<file path="src/rtl/ram_cycle_seq.sv">
// Purpose: synchronous SRAM cycle sequencer behind the 68000 bus decoder.
// Latency: DTACK rises WAIT_STATES+2 CLK after a data strobe is first seen synchronized.
// Backpressure: the bus is held off by withholding DTACK; an idle strobe times out after TIMEOUT CLK.
//
// Ports:
//   CLK, RST              clock and synchronous active-high reset
//   _AS, _UDS, _LDS       asynchronous 68000 strobes (active-low), synchronized here
//   RW, ram_sel           bus direction and decoded select, sampled unsynchronized
//   wr_protect            target lies in the write-protected maprom shadow
//   _RAM_OE, _RAM_WE_U/L  SRAM pin strobes (active-low, registered)
//   DTACK                 data acknowledge, positive logic (registered)
//   busy                  sequencer is not idle
//   wp_hit                one-cycle pulse when a protected write is swallowed
module ram_cycle_seq #(
    parameter int SYNC_STAGES = 2,
    parameter int WAIT_STATES = 1,
    parameter int TIMEOUT     = 15
) (
    input  logic CLK,
    input  logic RST,
    input  logic _AS,
    input  logic _UDS,
    input  logic _LDS,
    input  logic RW,
    input  logic ram_sel,
    input  logic wr_protect,
    output logic _RAM_OE,
    output logic _RAM_WE_U,
    output logic _RAM_WE_L,
    output logic DTACK,
    output logic busy,
    output logic wp_hit
);

    localparam int TW = $clog2(TIMEOUT + 1);
    localparam logic [TW-1:0] TIMEOUT_V = TW'(TIMEOUT);
    localparam logic [2:0]    WAIT_V    = 3'(WAIT_STATES);

    typedef enum logic [2:0] {
        ST_IDLE,
        ST_ARM,
        ST_STROBE,
        ST_ACK,
        ST_END
    } state_t;

    state_t                 state_q, state_d;
    logic [SYNC_STAGES-1:0] as_sync_q, as_sync_d;
    logic [SYNC_STAGES-1:0] uds_sync_q, uds_sync_d;
    logic [SYNC_STAGES-1:0] lds_sync_q, lds_sync_d;
    logic [TW-1:0]          tcnt_q, tcnt_d, tcnt_inc;
    logic [2:0]             wcnt_q, wcnt_d;
    logic                   rw_l_q, rw_l_d;
    logic                   u_l_q, u_l_d;
    logic                   l_l_q, l_l_d;
    logic                   wp_l_q, wp_l_d;
    logic                   seen_q, seen_d;
    logic                   oe_n_q, oe_n_d;
    logic                   we_u_n_q, we_u_n_d;
    logic                   we_l_n_q, we_l_n_d;
    logic                   dtack_q, dtack_d;
    logic                   busy_q, busy_d;
    logic                   wp_hit_q, wp_hit_d;

    logic as_s, uds_s, lds_s, ds_s, strobing;

    assign as_s  = as_sync_q[SYNC_STAGES-1];
    assign uds_s = uds_sync_q[SYNC_STAGES-1];
    assign lds_s = lds_sync_q[SYNC_STAGES-1];
    assign ds_s  = !uds_s || !lds_s;

    always_comb begin
        state_d    = state_q;
        as_sync_d  = {as_sync_q[SYNC_STAGES-2:0], _AS};
        uds_sync_d = {uds_sync_q[SYNC_STAGES-2:0], _UDS};
        lds_sync_d = {lds_sync_q[SYNC_STAGES-2:0], _LDS};
        tcnt_d     = tcnt_q;
        tcnt_inc   = tcnt_q + 1'b1;
        wcnt_d     = wcnt_q;
        rw_l_d     = rw_l_q;
        u_l_d      = u_l_q;
        l_l_d      = l_l_q;
        wp_l_d     = wp_l_q;
        // A cycle is only eligible once _AS has been observed high, so a
        // cycle already under way at reset (or at a timeout) is never picked up.
        seen_d     = seen_q || as_s;

        case (state_q)
            ST_IDLE: begin
                if (!as_s && ram_sel && seen_q) begin
                    state_d = ST_ARM;
                    tcnt_d  = '0;
                end
            end
            ST_ARM: begin
                if (as_s) begin
                    state_d = ST_IDLE;
                end else if (ds_s) begin
                    rw_l_d  = RW;
                    u_l_d   = !uds_s;
                    l_l_d   = !lds_s;
                    wp_l_d  = wr_protect;
                    wcnt_d  = WAIT_V;
                    state_d = ST_STROBE;
                end else begin
                    tcnt_d = tcnt_inc;
                    if (tcnt_inc == TIMEOUT_V) begin
                        // Abandoned cycle: do not re-arm on the same _AS assertion.
                        state_d = ST_IDLE;
                        seen_d  = 1'b0;
                    end
                end
            end
            ST_STROBE: begin
                if (wcnt_q == 3'd0) begin
                    state_d = ST_ACK;
                end else begin
                    wcnt_d = wcnt_q - 3'd1;
                end
            end
            ST_ACK: begin
                if (as_s) begin
                    state_d = ST_IDLE;
                end else if (!ds_s) begin
                    state_d = ST_END;
                end
            end
            ST_END: begin
                if (as_s) begin
                    state_d = ST_IDLE;
                end
            end
            default: state_d = ST_IDLE;
        endcase

        // Outputs are registered from the next state so pins change on the
        // same edge as the state they belong to.
        strobing = (state_d == ST_STROBE) || (state_d == ST_ACK);
        oe_n_d   = !(strobing && rw_l_d);
        we_u_n_d = !(strobing && !rw_l_d && !wp_l_d && u_l_d);
        we_l_n_d = !(strobing && !rw_l_d && !wp_l_d && l_l_d);
        dtack_d  = (state_d == ST_ACK);
        busy_d   = (state_d != ST_IDLE);
        wp_hit_d = (state_q == ST_ARM) && (state_d == ST_STROBE) && !rw_l_d && wp_l_d;
    end

    always_ff @(posedge CLK) begin
        if (RST) begin
            state_q    <= ST_IDLE;
            // _AS synchronizer resets to "asserted" so it cannot fake a
            // seen-high sample before the real pin value has propagated.
            as_sync_q  <= '0;
            uds_sync_q <= '1;
            lds_sync_q <= '1;
            tcnt_q     <= '0;
            wcnt_q     <= '0;
            rw_l_q     <= 1'b0;
            u_l_q      <= 1'b0;
            l_l_q      <= 1'b0;
            wp_l_q     <= 1'b0;
            seen_q     <= 1'b0;
            oe_n_q     <= 1'b1;
            we_u_n_q   <= 1'b1;
            we_l_n_q   <= 1'b1;
            dtack_q    <= 1'b0;
            busy_q     <= 1'b0;
            wp_hit_q   <= 1'b0;
        end else begin
            state_q    <= state_d;
            as_sync_q  <= as_sync_d;
            uds_sync_q <= uds_sync_d;
            lds_sync_q <= lds_sync_d;
            tcnt_q     <= tcnt_d;
            wcnt_q     <= wcnt_d;
            rw_l_q     <= rw_l_d;
            u_l_q      <= u_l_d;
            l_l_q      <= l_l_d;
            wp_l_q     <= wp_l_d;
            seen_q     <= seen_d;
            oe_n_q     <= oe_n_d;
            we_u_n_q   <= we_u_n_d;
            we_l_n_q   <= we_l_n_d;
            dtack_q    <= dtack_d;
            busy_q     <= busy_d;
            wp_hit_q   <= wp_hit_d;
        end
    end

    assign _RAM_OE   = oe_n_q;
    assign _RAM_WE_U = we_u_n_q;
    assign _RAM_WE_L = we_l_n_q;
    assign DTACK     = dtack_q;
    assign busy      = busy_q;
    assign wp_hit    = wp_hit_q;

endmodule

</file>
<file path="config.mk">
export PLATFORM = asap7
export DESIGN_NAME = ram_cycle_seq
export DESIGN_NICKNAME = d
export VERILOG_FILES = /design/src/rtl/ram_cycle_seq.sv
export SDC_FILE = /design/constraint.sdc
export NUM_CORES = 1
export LEC_CHECK = 0
export ABC_AREA = 1
export BUFFER_PORTS_ARGS = -buffer_cell BUFx4_ASAP7_75t_R
export CORE_ASPECT_RATIO = 0.8
export CORE_MARGIN = 1
export CORE_UTILIZATION = 50
export CORNER = BC
export CTS_CLUSTER_SIZE = 30
export DETAILED_ROUTE_END_ITERATION = 8
export HOLD_SLACK_MARGIN = 2.0
export PLACE_DENSITY_LB_ADDON = 0.12
export RECOVER_POWER = 25
export SETUP_SLACK_MARGIN = 20.0
export SLEW_MARGIN = 30
export SYNTH_ARGS = -nofsm -noshare
export SYNTH_HDL_FRONTEND = slang
export SYNTH_SLANG_ARGS = --single-unit
</file>
<file path="constraint.sdc">
# times in ps, capacitances in fF
create_clock -name CLK -period 180 [get_ports CLK]
set_clock_uncertainty 20 [all_clocks]
set_input_delay 27 -clock CLK [delete_from_list [all_inputs] [get_ports CLK]]
set_output_delay 27 -clock CLK [all_outputs]
set_load 1 [all_outputs]
</file>
# Word-level counts from Yosys, hierarchy flattened
# Index checks and enable logic that the tools add are counted.
# Widths: inputs -> output; s select.
# word_totals
regBits	27
output_inout_bits	6
wordCells	92
# classes
addsub	2
n_eq_ne	12
muxes	33
n_reduce_logical	28
# op_table
operator	n
$mux 3	11
$mux 1	16
$pmux 3 s5	1
$eq 3x2->1 const B	4
$mux 4	3
$logic_and 1x1->1	10
$ne 2x2->1 const B	5
$logic_not 1->1	8
$pmux 4 s2	1
$reduce_and 4->1	2
$logic_not 3->1	2
$pmux 3 s2	1
$add 4x1->4 const B	1
$eq 4x4->1 const B	1
$reduce_bool 2->1	2
$eq 3x1->1 const B	1
$eq 3x3->1 const B	1
$logic_or 1x1->1	3
$reduce_bool 3->1	1
$sub 3x1->3 const B	1

# Longest topological paths before layout
# Gate-level depths: netlist of the first run.
# depth
word_depth	12
ltp_mapped	9
depth_no_buf	8

# Worst setup path before layout of the first run
# Ideal clock, no wire load.
# synth_path
path_kind	register to register
start	reg state_q[0]
end	reg tcnt_q[2]
setup_ps	15.2
t_arrival_ps	158.0
t_required_ps	144.8
slack_ps	-13.2
stages_incl_launch_ff	9
path_buffers	1
period_less_slack_ps	193.2
path_cell_list	DFFHQNx1 > BUFx12f > INVx8 > NAND2x2 > NOR2x2 > NAND2x2 > OAI21x1 > NAND2x1 > AND3x2
# synth_between
elab_chain_len	3
elab_cells_between_ends	8
# synth_rtl
item	line_no	rtl
start, declared	47	state_t state_q, state_d;
start signal, assigned	169	state_q <= state_d;
$eq 3x1->1 / $logic_not 3->1 (equally long branches)	88	case (state_q)
$ne 2x2->1 (no source line) / $reduce_bool 2->1 (equally long branches)	-	
$reduce_and 4->1 (no source line)	-	
end signal, assigned	173	tcnt_q <= tcnt_d;
end, declared	51	logic [TW-1:0] tcnt_q, tcnt_d, tcnt_inc;
# Several ways; a longest one is shown, not always the timed one.
# A chain may end at the register's enable or synchronous reset.

# Final worst setup path of the first run
# layout_path
start	reg state_q[0]
end	reg we_u_n_q (netlist: _RAM_WE_U)
# layout_between
elab_chain_len	10
elab_cells_between_ends	26
# layout_rtl
item	line_no	rtl
$mux 3	107	if (tcnt_inc == TIMEOUT_V) begin
$mux 3	98	end else if (ds_s) begin
$mux 3	96	if (as_s) begin
$pmux 3 s5	88	
$eq 3x2->1	138	strobing = (state_d == ST_STROBE) || (state_d == ST_ACK);
$logic_or 1x1->1	138	
$logic_and 1x1->1 (2 in a row)	140	we_u_n_d = !(strobing && !rw_l_d && !wp_l_d && u_l_d);
$logic_and 1x1->1 *	140	
$logic_not 1->1 *	140	
end signal, assigned	181	we_u_n_q <= we_u_n_d;
end, declared	59	logic we_u_n_q, we_u_n_d;
# Every way passes the cells marked *; elsewhere a longest branch is shown, timed or not.

==> summary.md, run 1 <==
| Metric | Value |
|---|---|
| Outcome | finished, violations left |
| Failing checks | setup timing |
| Rows | 21 |
| Cell Area, Placed | 24.95 um2 |
| Chip height | just under 8 um |
| Die footprint | 72.21 um2 |
| XOR/XNOR Fraction of Synth Area | 0% |
| Adder-Cell Fraction of Synth Area | 0% |
| Vias in the first global route | between 1000 and 1500 |
| Starting Density | 51.70% |
| Largest buffer count on any clock path | 2 |
| DRT iter0 DRCs | 2 |
| First-pass GRT wire length | 556 um |
| Worst setup path class | flop to flop |
| Pwr/cell area | 14460 mW/mm2 |
| Hold_ws | roughly 3.7 ps |
| Routed length per instance | 1.350 um |
| IO Port Bufs | 13 |
| Simple-gate share of the synthesized area | 36.70% |
| Most common cell after layout, fill and taps aside | DFFHQNx1 |
| Commonest non-fill, non-tap cells in the layout | DFFHQNx1, INVx1, BUFx3 |
| Logic pwr share | 13.3% |
| Vias per cell | 5.374 |
| Setup tns final | -132.5 ps |
| Seq cells post-synth | 27 |
| Post-synthesis compound-gate area fraction | 15.17% |
| DR DRC count | 0 |
| Minimum clock period | 194.3 ps |
| Number of H-tree levels | 1 |
| P_leak | about 0.021 uW |
| GR Util All Layers | 6.055% |
| Library cells used by synthesis | 29 |
| Final Cycle Share | 107.9% |
| Seq/Total Area, Yosys | between 30 and 40% |
| GPL Wtd Cong | 0.5066 |
| Cell count after synthesis | 153 |
| Post-Route WL | roughly 330 um |
| Internal Power | ~280 uW |
| WP data required | 189 ps |
| Sw Share | 27.64% |
| Fin. Hold Viols | 0 |
| N_diodes | 0 |
| Hold WC Path Type | input pin to flop |
| Final setup viols | 15 |
| Worst-Skew Late Latency | a little over 40 ps |
| Slew margin rel. | between 70% and 80% |
| Placed cells | 224 |
| Final Instance Area | 27.19 um2 |
| Top_reg_cell synth | DFFHQNx1 |
| Worst slack, placed | -21.51 ps |
| Die Wd | 9.254 um |
| Final cell count without fillers | ~240 |
| CTS Buf Count | 3 |
| Antenna Nets Post-Route | 0 |
| Flop pwr share | 58.9% |
| Area Overhead vs Synth | 29.15% |
| CTS tree | built |
| Mean Syn Cell Area | roughly 0.14 um2 |
| Async set-reset flop share out of synthesis | 0% |
| Slew @ Worst Pin | 79.59 ps |
| Crit start category | flop |
| # clock sinks | 27 |
| Critical Path AT | between 200 and 250 ps |
| CORE AREA | about 41 um2 |
| Slew Limit Fails | 0 |
| Fin nets | 210 |
| Total grt overflow | 0 |
| Cell area after synthesis | 21.05 um2 |
| Syn nets | 161 |
| Worst Path Max Fanout | 4 |
| Drt pass-1 iters | 3 |
| Final WS setup | -14.30 ps |
| Vias | 1306 |
| CP endpoint kind | flop |
| Largest net degree at the start of global routing | 18 |
| Clk root buf | BUFx2 |
| Total of max-cap violations | 0 |
| Detailed Place HPWL | 249.4 um |
| Largest family of logic cells by synthesized area | simple AND/OR/NAND/NOR gates |
| FMAX | 5147 MHz |
| Clock power frac | 27.8% |
| RSZ-0062 raised after global routing | true |
| IO Pins | 14 |
| Sw Pwr | around 110 uW |
| CTS clk-pin slew, worst paths | approximately 40 ps |
| Worst vdd ir | 5940 uV |
| Yosys warning count | 1 |
| Share of layout cells above drive strength 1 | 47.26% |
==> timing repair <==
action                                 4_1_cts  5_1_grt
hold buffers                                 9        1
gates resized for setup                      7       10
setup buffers                                4        1
pin swaps                                   10        8
endpoints found under the hold margin        9        1
setup endpoints to repair                   21       21
==> critical path, cell delays in order, from the launching register on <==
cell	delay [ps]
DFFHQNx2	60
INVx8	9
NAND3x2	8
AO21x2	22
BUFx6f	15
AND2x4	15
NOR2x2	11
NOR2x2	12
NAND3x1	10
==> final timing paths <==
path | startpoint | endpoint | slack [ps] | cells past startpoint
worst min register to register | lds_sync_q[0]$_SDFF_PP1_ | lds_sync_q[1]$_SDFF_PP1_ | 12 | 1
worst max-delay path | state_q[0]$_SDFF_PP0_ | _RAM_WE_U$_SDFF_PP1_ | -14 | 8
worst min-delay path | _AS | as_sync_q[0]$_SDFF_PP0_ | 4 | 4
worst max register to register | state_q[0]$_SDFF_PP0_ | _RAM_WE_U$_SDFF_PP1_ | -14 | 8
==> state kept, by name (all words and copies together) (netlist names) <==
name	count
uds_sync_q	2
u_l_q	1
state_q	3
busy	1
rw_l_q	1
wp_l_q	1
_RAM_WE_L	1
_RAM_OE	1
as_sync_q	2
_RAM_WE_U	1
seen_q	1
lds_sync_q	2
wp_hit	1
tcnt_q	4
l_l_q	1
wcnt_q	3
DTACK	1
==> Yosys cell counts (2+ instances only) <==
cell / instances / area (um2)
AND2x2: 5 / 0.4374
AND2x4: 2 / 0.2916
AND3x1: 4 / 0.3499
AO21x1: 6 / 0.5249
AOI21x1: 8 / 0.9331
BUFx2: 4 / 0.2916
BUFx6f: 3 / 0.4374
DFFHQNx1: 27 / 7.873
INVx1: 22 / 0.9623
NAND2x1: 14 / 1.225
NAND2x2: 3 / 0.4374
NAND3x1: 8 / 1.283
NAND3x2: 3 / 0.8748
NOR2x1: 13 / 1.137
NOR2x2: 6 / 0.8748
OA21x2: 4 / 0.4082
OAI21x1: 7 / 0.8165
OR2x2: 3 / 0.2624
==> stage by stage <==
| step | power (uW) | util [%] |
|---|---|---|
| detailed placement | 284.3 | 61.26 |
| global route | 401.6 | 66.77 |
| finish | 393.3 | 66.77 |
| global placement | 283.8 | 61.26 |
| CTS | 391.5 | 65.49 |
| floorplan | 269.7 | - |
==> routing by layer <==
layer | up-vias | share of wire (%) | wire length (um) | GRT usage [%]
M6 | 0 | 0 | 0 | 0
M4 | 13 | 6.4 | 21 | 2.506
M5 | 0 | 2.7 | 9 | 1.295
M7 | - | 0 | 0 | 0
M2 | 685 | 39 | 128 | 12.05
M1 | 566 | - | - | -
M3 | 42 | 52 | 169 | 13.51
==> area by class of cell <==
| cell class | instances | area [um2] |
|---|---|---|
| clock buffer | 3 | 0.2187 |
| clock inverter | 1 | 0.1166 |
| fill | 189 | 13.53 |
| inverter | 25 | 1.298 |
| multi-input combinational | 93 | 11.26 |
| sequential | 27 | 7.888 |
| tap | 42 | 1.225 |
| timing repair buffer | 52 | 5.190 |
==> logic make-up (layout without fill, tap and decap cells) <==
kind of cell | Yosys count | in the layout
flops | 27 | 27
simple gates | 64 | 64
buf+inv | 33 | 81
compound gates | 29 | 29
==> power groups by stage <==
stage | combinational (uW) | clock (uW) | sequential, uW
floorplan | 30.3 | 0 | 239
global placement | 43.7 | 0 | 240
detailed placement | 44.2 | 0 | 240
CTS | 50.6 | 109 | 232
global route | 54.4 | 115 | 232
finish | 52.2 | 109 | 232
Power figures use the tool's default switching activity.
==> inputs of run 2 (changes only) <==
--- a/config.mk
+++ b/config.mk
@@ -5,7 +5,6 @@
 export SDC_FILE = /design/constraint.sdc
 export NUM_CORES = 1
 export LEC_CHECK = 0
-export ABC_AREA = 1
 export BUFFER_PORTS_ARGS = -buffer_cell BUFx4_ASAP7_75t_R
 export CORE_ASPECT_RATIO = 0.8
 export CORE_MARGIN = 1
==> summary.md, run 2 <==
| Metric | Value |
|---|---|
| Outcome | finished, violations left |
| Failing checks | setup timing |
| Final cell count without fillers | 233 |
| Worst vdd ir | 5033 uV |
| Top cells by area, synth | DFFHQNx1, NAND2x1, NOR2x1, INVx1, AND2x2 |
| GR Util All Layers | between 6 and 7% |
| Hold Path Cell Cnt | 3 |
| Die footprint | around 64 um2 |
| Chip height | 7.380 um |
| Placed cells | 213 |
| Register-to-Register Path Depth | 5 |
| Area of the multi-input gates | 9.098 um2 |
| Antenna Nets Post-Route | 0 |
| Fin. Hold Viols | 0 |
| Register area | between 7 and 8 um2 |
| R2r startpoint | state_q[0]$_SDFF_PP0_ |
| IO Pins | 14 |
| Slew Limit Fails | 0 |
| Largest buffer count on any clock path | 2 |
| Worst Path Max Fanout | 5 |
| Reg2reg setup slack | -11 ps |
| Rows | 19 |
| DR DRC count | 0 |
| Crit start category | flop |
| Top_reg_cell synth | DFFHQNx1 |
| Starting Density | around 53% |
| DRT iter0 DRCs | 21 |
| Seq cells post-synth | 27 |
| Total grt overflow | 0 |
| Slew margin rel. | 80.81% |
| Worst Hold Path EP | tcnt_q[1]$_SDFFE_PP0P_ |
| Routed length per instance | roughly 1.3 um |
| Vias | approximately 1300 |
| Final WS setup | -10.59 ps |
| IO Port Bufs | 13 |
| Post-Route WL | a little over 300 um |
| CTS tree | built |
| Slew @ Worst Pin | 61.41 ps |
| Pwr/cell area | between 15000 and 20000 mW/mm2 |
| P_leak | 0.01828 uW |
| Mean Syn Cell Area | approximately 0.13 um2 |
| Number of H-tree levels | 1 |
| FMAX | 5247 MHz |
| Detailed Place HPWL | 233.5 um |
| Library cells used by synthesis | 23 |
| CTS clk-pin slew, worst paths | 31 ps |
| Die Wd | 8.725 um |
| Hold Crit Start | RST |
| Most common cell after layout, fill and taps aside | BUFx3 |
| RSZ-0062 raised after global routing | true |
| Most area-hungry cell type in the Yosys netlist | DFFHQNx1 |
| Minimum clock period | 190.6 ps |
| CP endpoint kind | flop |
| Vias per cell | approximately 5.7 |
| Total of max-cap violations | 0 |
| CORE AREA | 34.35 um2 |
| Final setup viols | 13 |
| Final Cycle Share | 105.9% |
| Hold WC Path Type | input pin to flop |
| Commonest non-fill, non-tap cells in the layout | BUFx3, DFFHQNx1, INVx1 |
| Area Overhead vs Synth | 34.57% |
| Final Util | 70.88% |
| Seq/Total Area, Yosys | a little over two fifths |
| Async set-reset flop share out of synthesis | 0% |
| Cell area after synthesis | between 15 and 20 um2 |
| First-pass GRT wire length | 529 um |
| Reg2reg end | wcnt_q[1]$_SDFFE_PP0P_ |
| Worst-Skew Late Latency | 37 ps |
| Critical Path AT | a little over 200 ps |
| Vias in the first global route | about 1200 |
| Share of layout cells above drive strength 1 | 46.67% |
| Syn nets | between 150 and 200 |
| Fin nets | 204 |
| Clk root buf | BUFx2 |
| Post-synth top cells | DFFHQNx1, INVx1, NAND2x1, NOR2x1, AND2x2 |
| Worst setup path class | flop to flop |
| # clock sinks | 27 |
| CTS Buf Count | 3 |
| Fillers | ~170 |
| Yosys warning count | 1 |
| Top Registers | tcnt_q (4), state_q (3), wcnt_q (3) |
| Largest net degree at the start of global routing | 17 |
| WP data required | 192 ps |
| Max reg flops | 4 |
| Largest Register | tcnt_q |
| Hold_ws | 2.274 ps |
| Cell count after synthesis | 144 |
| Most frequent cell after synthesis | DFFHQNx1 |
| Drt pass-1 iters | 2 |
| GPL Wtd Cong | between 0.5 and 0.6 |
| N_diodes | 0 |
| Worst slack, placed | -11.20 ps |
| Synth top area share | 43.51% |
==> run 2: cell count changes in the layout (fill, tap and decap cells not counted), sizes merged, moves of 2 or more <==
cell	previous run	this run
OR3	0	4
NAND2	17	13
AOI21	8	4
NAND3	11	1
BUF	55	58
AND2	7	10
INV	26	23
NOR2	19	13
OA211	1	3
OAI21	7	2
AND4	0	5
OR4	0	6
AO32	0	2
==> run 2: critical path: stages, from the launching register on <==
cell      delay (ps)
DFFHQNx1          52
BUFx3             22
OR4x1             29
OA211x2           29
NAND3x1           13
AO32x1            18
==> run 2: repair_timing <==
action / 4_1_cts / 5_1_grt
resized for setup: 10 / 3
hold endpoints to repair: 6 / 0
endpoints found under the setup margin: 21 / 21
setup buffers: 6 / 1
pin swaps: 13 / 4
hold buffers: 9 / 0
==> run 2: cell families after synthesis <==
logic type,after synthesis,share of synthesized area (%)
buffers and inverters,30,9.589
and+or+nand+nor,63,32.63
DFF,27,43.51
AOI/OAI and AO/OA,24,14.26
==> run 2: worst max-delay path by stage <==
stage / endpoint / from / cells past startpoint / slack (ps)
4_1_cts: wcnt_q[1]$_SDFFE_PP0P_ / state_q[0]$_SDFF_PP0_ / 5 / -8
5_1_grt: tcnt_q[1]$_SDFFE_PP0P_ / state_q[0]$_SDFF_PP0_ / 5 / -14
2_1_floorplan: wcnt_q[1]$_SDFFE_PP0P_ / lds_sync_q[1]$_SDFF_PP1_ / 5 / -10
3_3_place_gp: wcnt_q[1]$_SDFFE_PP0P_ / state_q[0]$_SDFF_PP0_ / 5 / -10
3_5_place_dp: wcnt_q[1]$_SDFFE_PP0P_ / state_q[0]$_SDFF_PP0_ / 5 / -11
6_report: wcnt_q[1]$_SDFFE_PP0P_ / state_q[0]$_SDFF_PP0_ / 5 / -11
==> run 2: per-layer routing <==
| layer | vias up | share of wire [%] | wire [um] | track usage [%] |
|---|---|---|---|---|
| M7 | - | 0 | 0 | 0 |
| M6 | 0 | 0 | 0 | 0 |
| M5 | 0 | 1.3 | 4 | 1.357 |
| M4 | 8 | 8.1 | 25 | 2.470 |
| M3 | 51 | 46 | 141 | 13.03 |
| M2 | 691 | 44 | 137 | 14.72 |
| M1 | 571 | - | - | - |
==> run 2: area by class of cell <==
| class | instances | share of cell area [%] |
|---|---|---|
| multi-input cells | 87 | 37.37 |
| flip-flops and latches | 27 | 32.46 |
| repair buffers | 54 | 20.12 |
| well taps | 38 | 4.551 |
| inverters | 23 | 4.311 |
| clock buffers | 4 | 1.198 |
==> run 2: through the flow <==
step	setup TNS, ps	power [uW]	cell area (um2)
6_report	-76.16	383.7	24.35
3_3_place_gp	-60.80	288.8	22.34
3_5_place_dp	-68.76	289.3	22.34
2_1_floorplan	-47.85	273.1	18.44
4_1_cts	-56.22	385.2	24.22
5_1_grt	-122.3	393.1	24.35
==> run 2: power by group <==
group	leakage (uW)	switching, uW	internal (uW)
Sequential	0.00429	3.84	230
Combinational	0.0138	24.3	31.0
Clock	0.000174	64.5	29.9
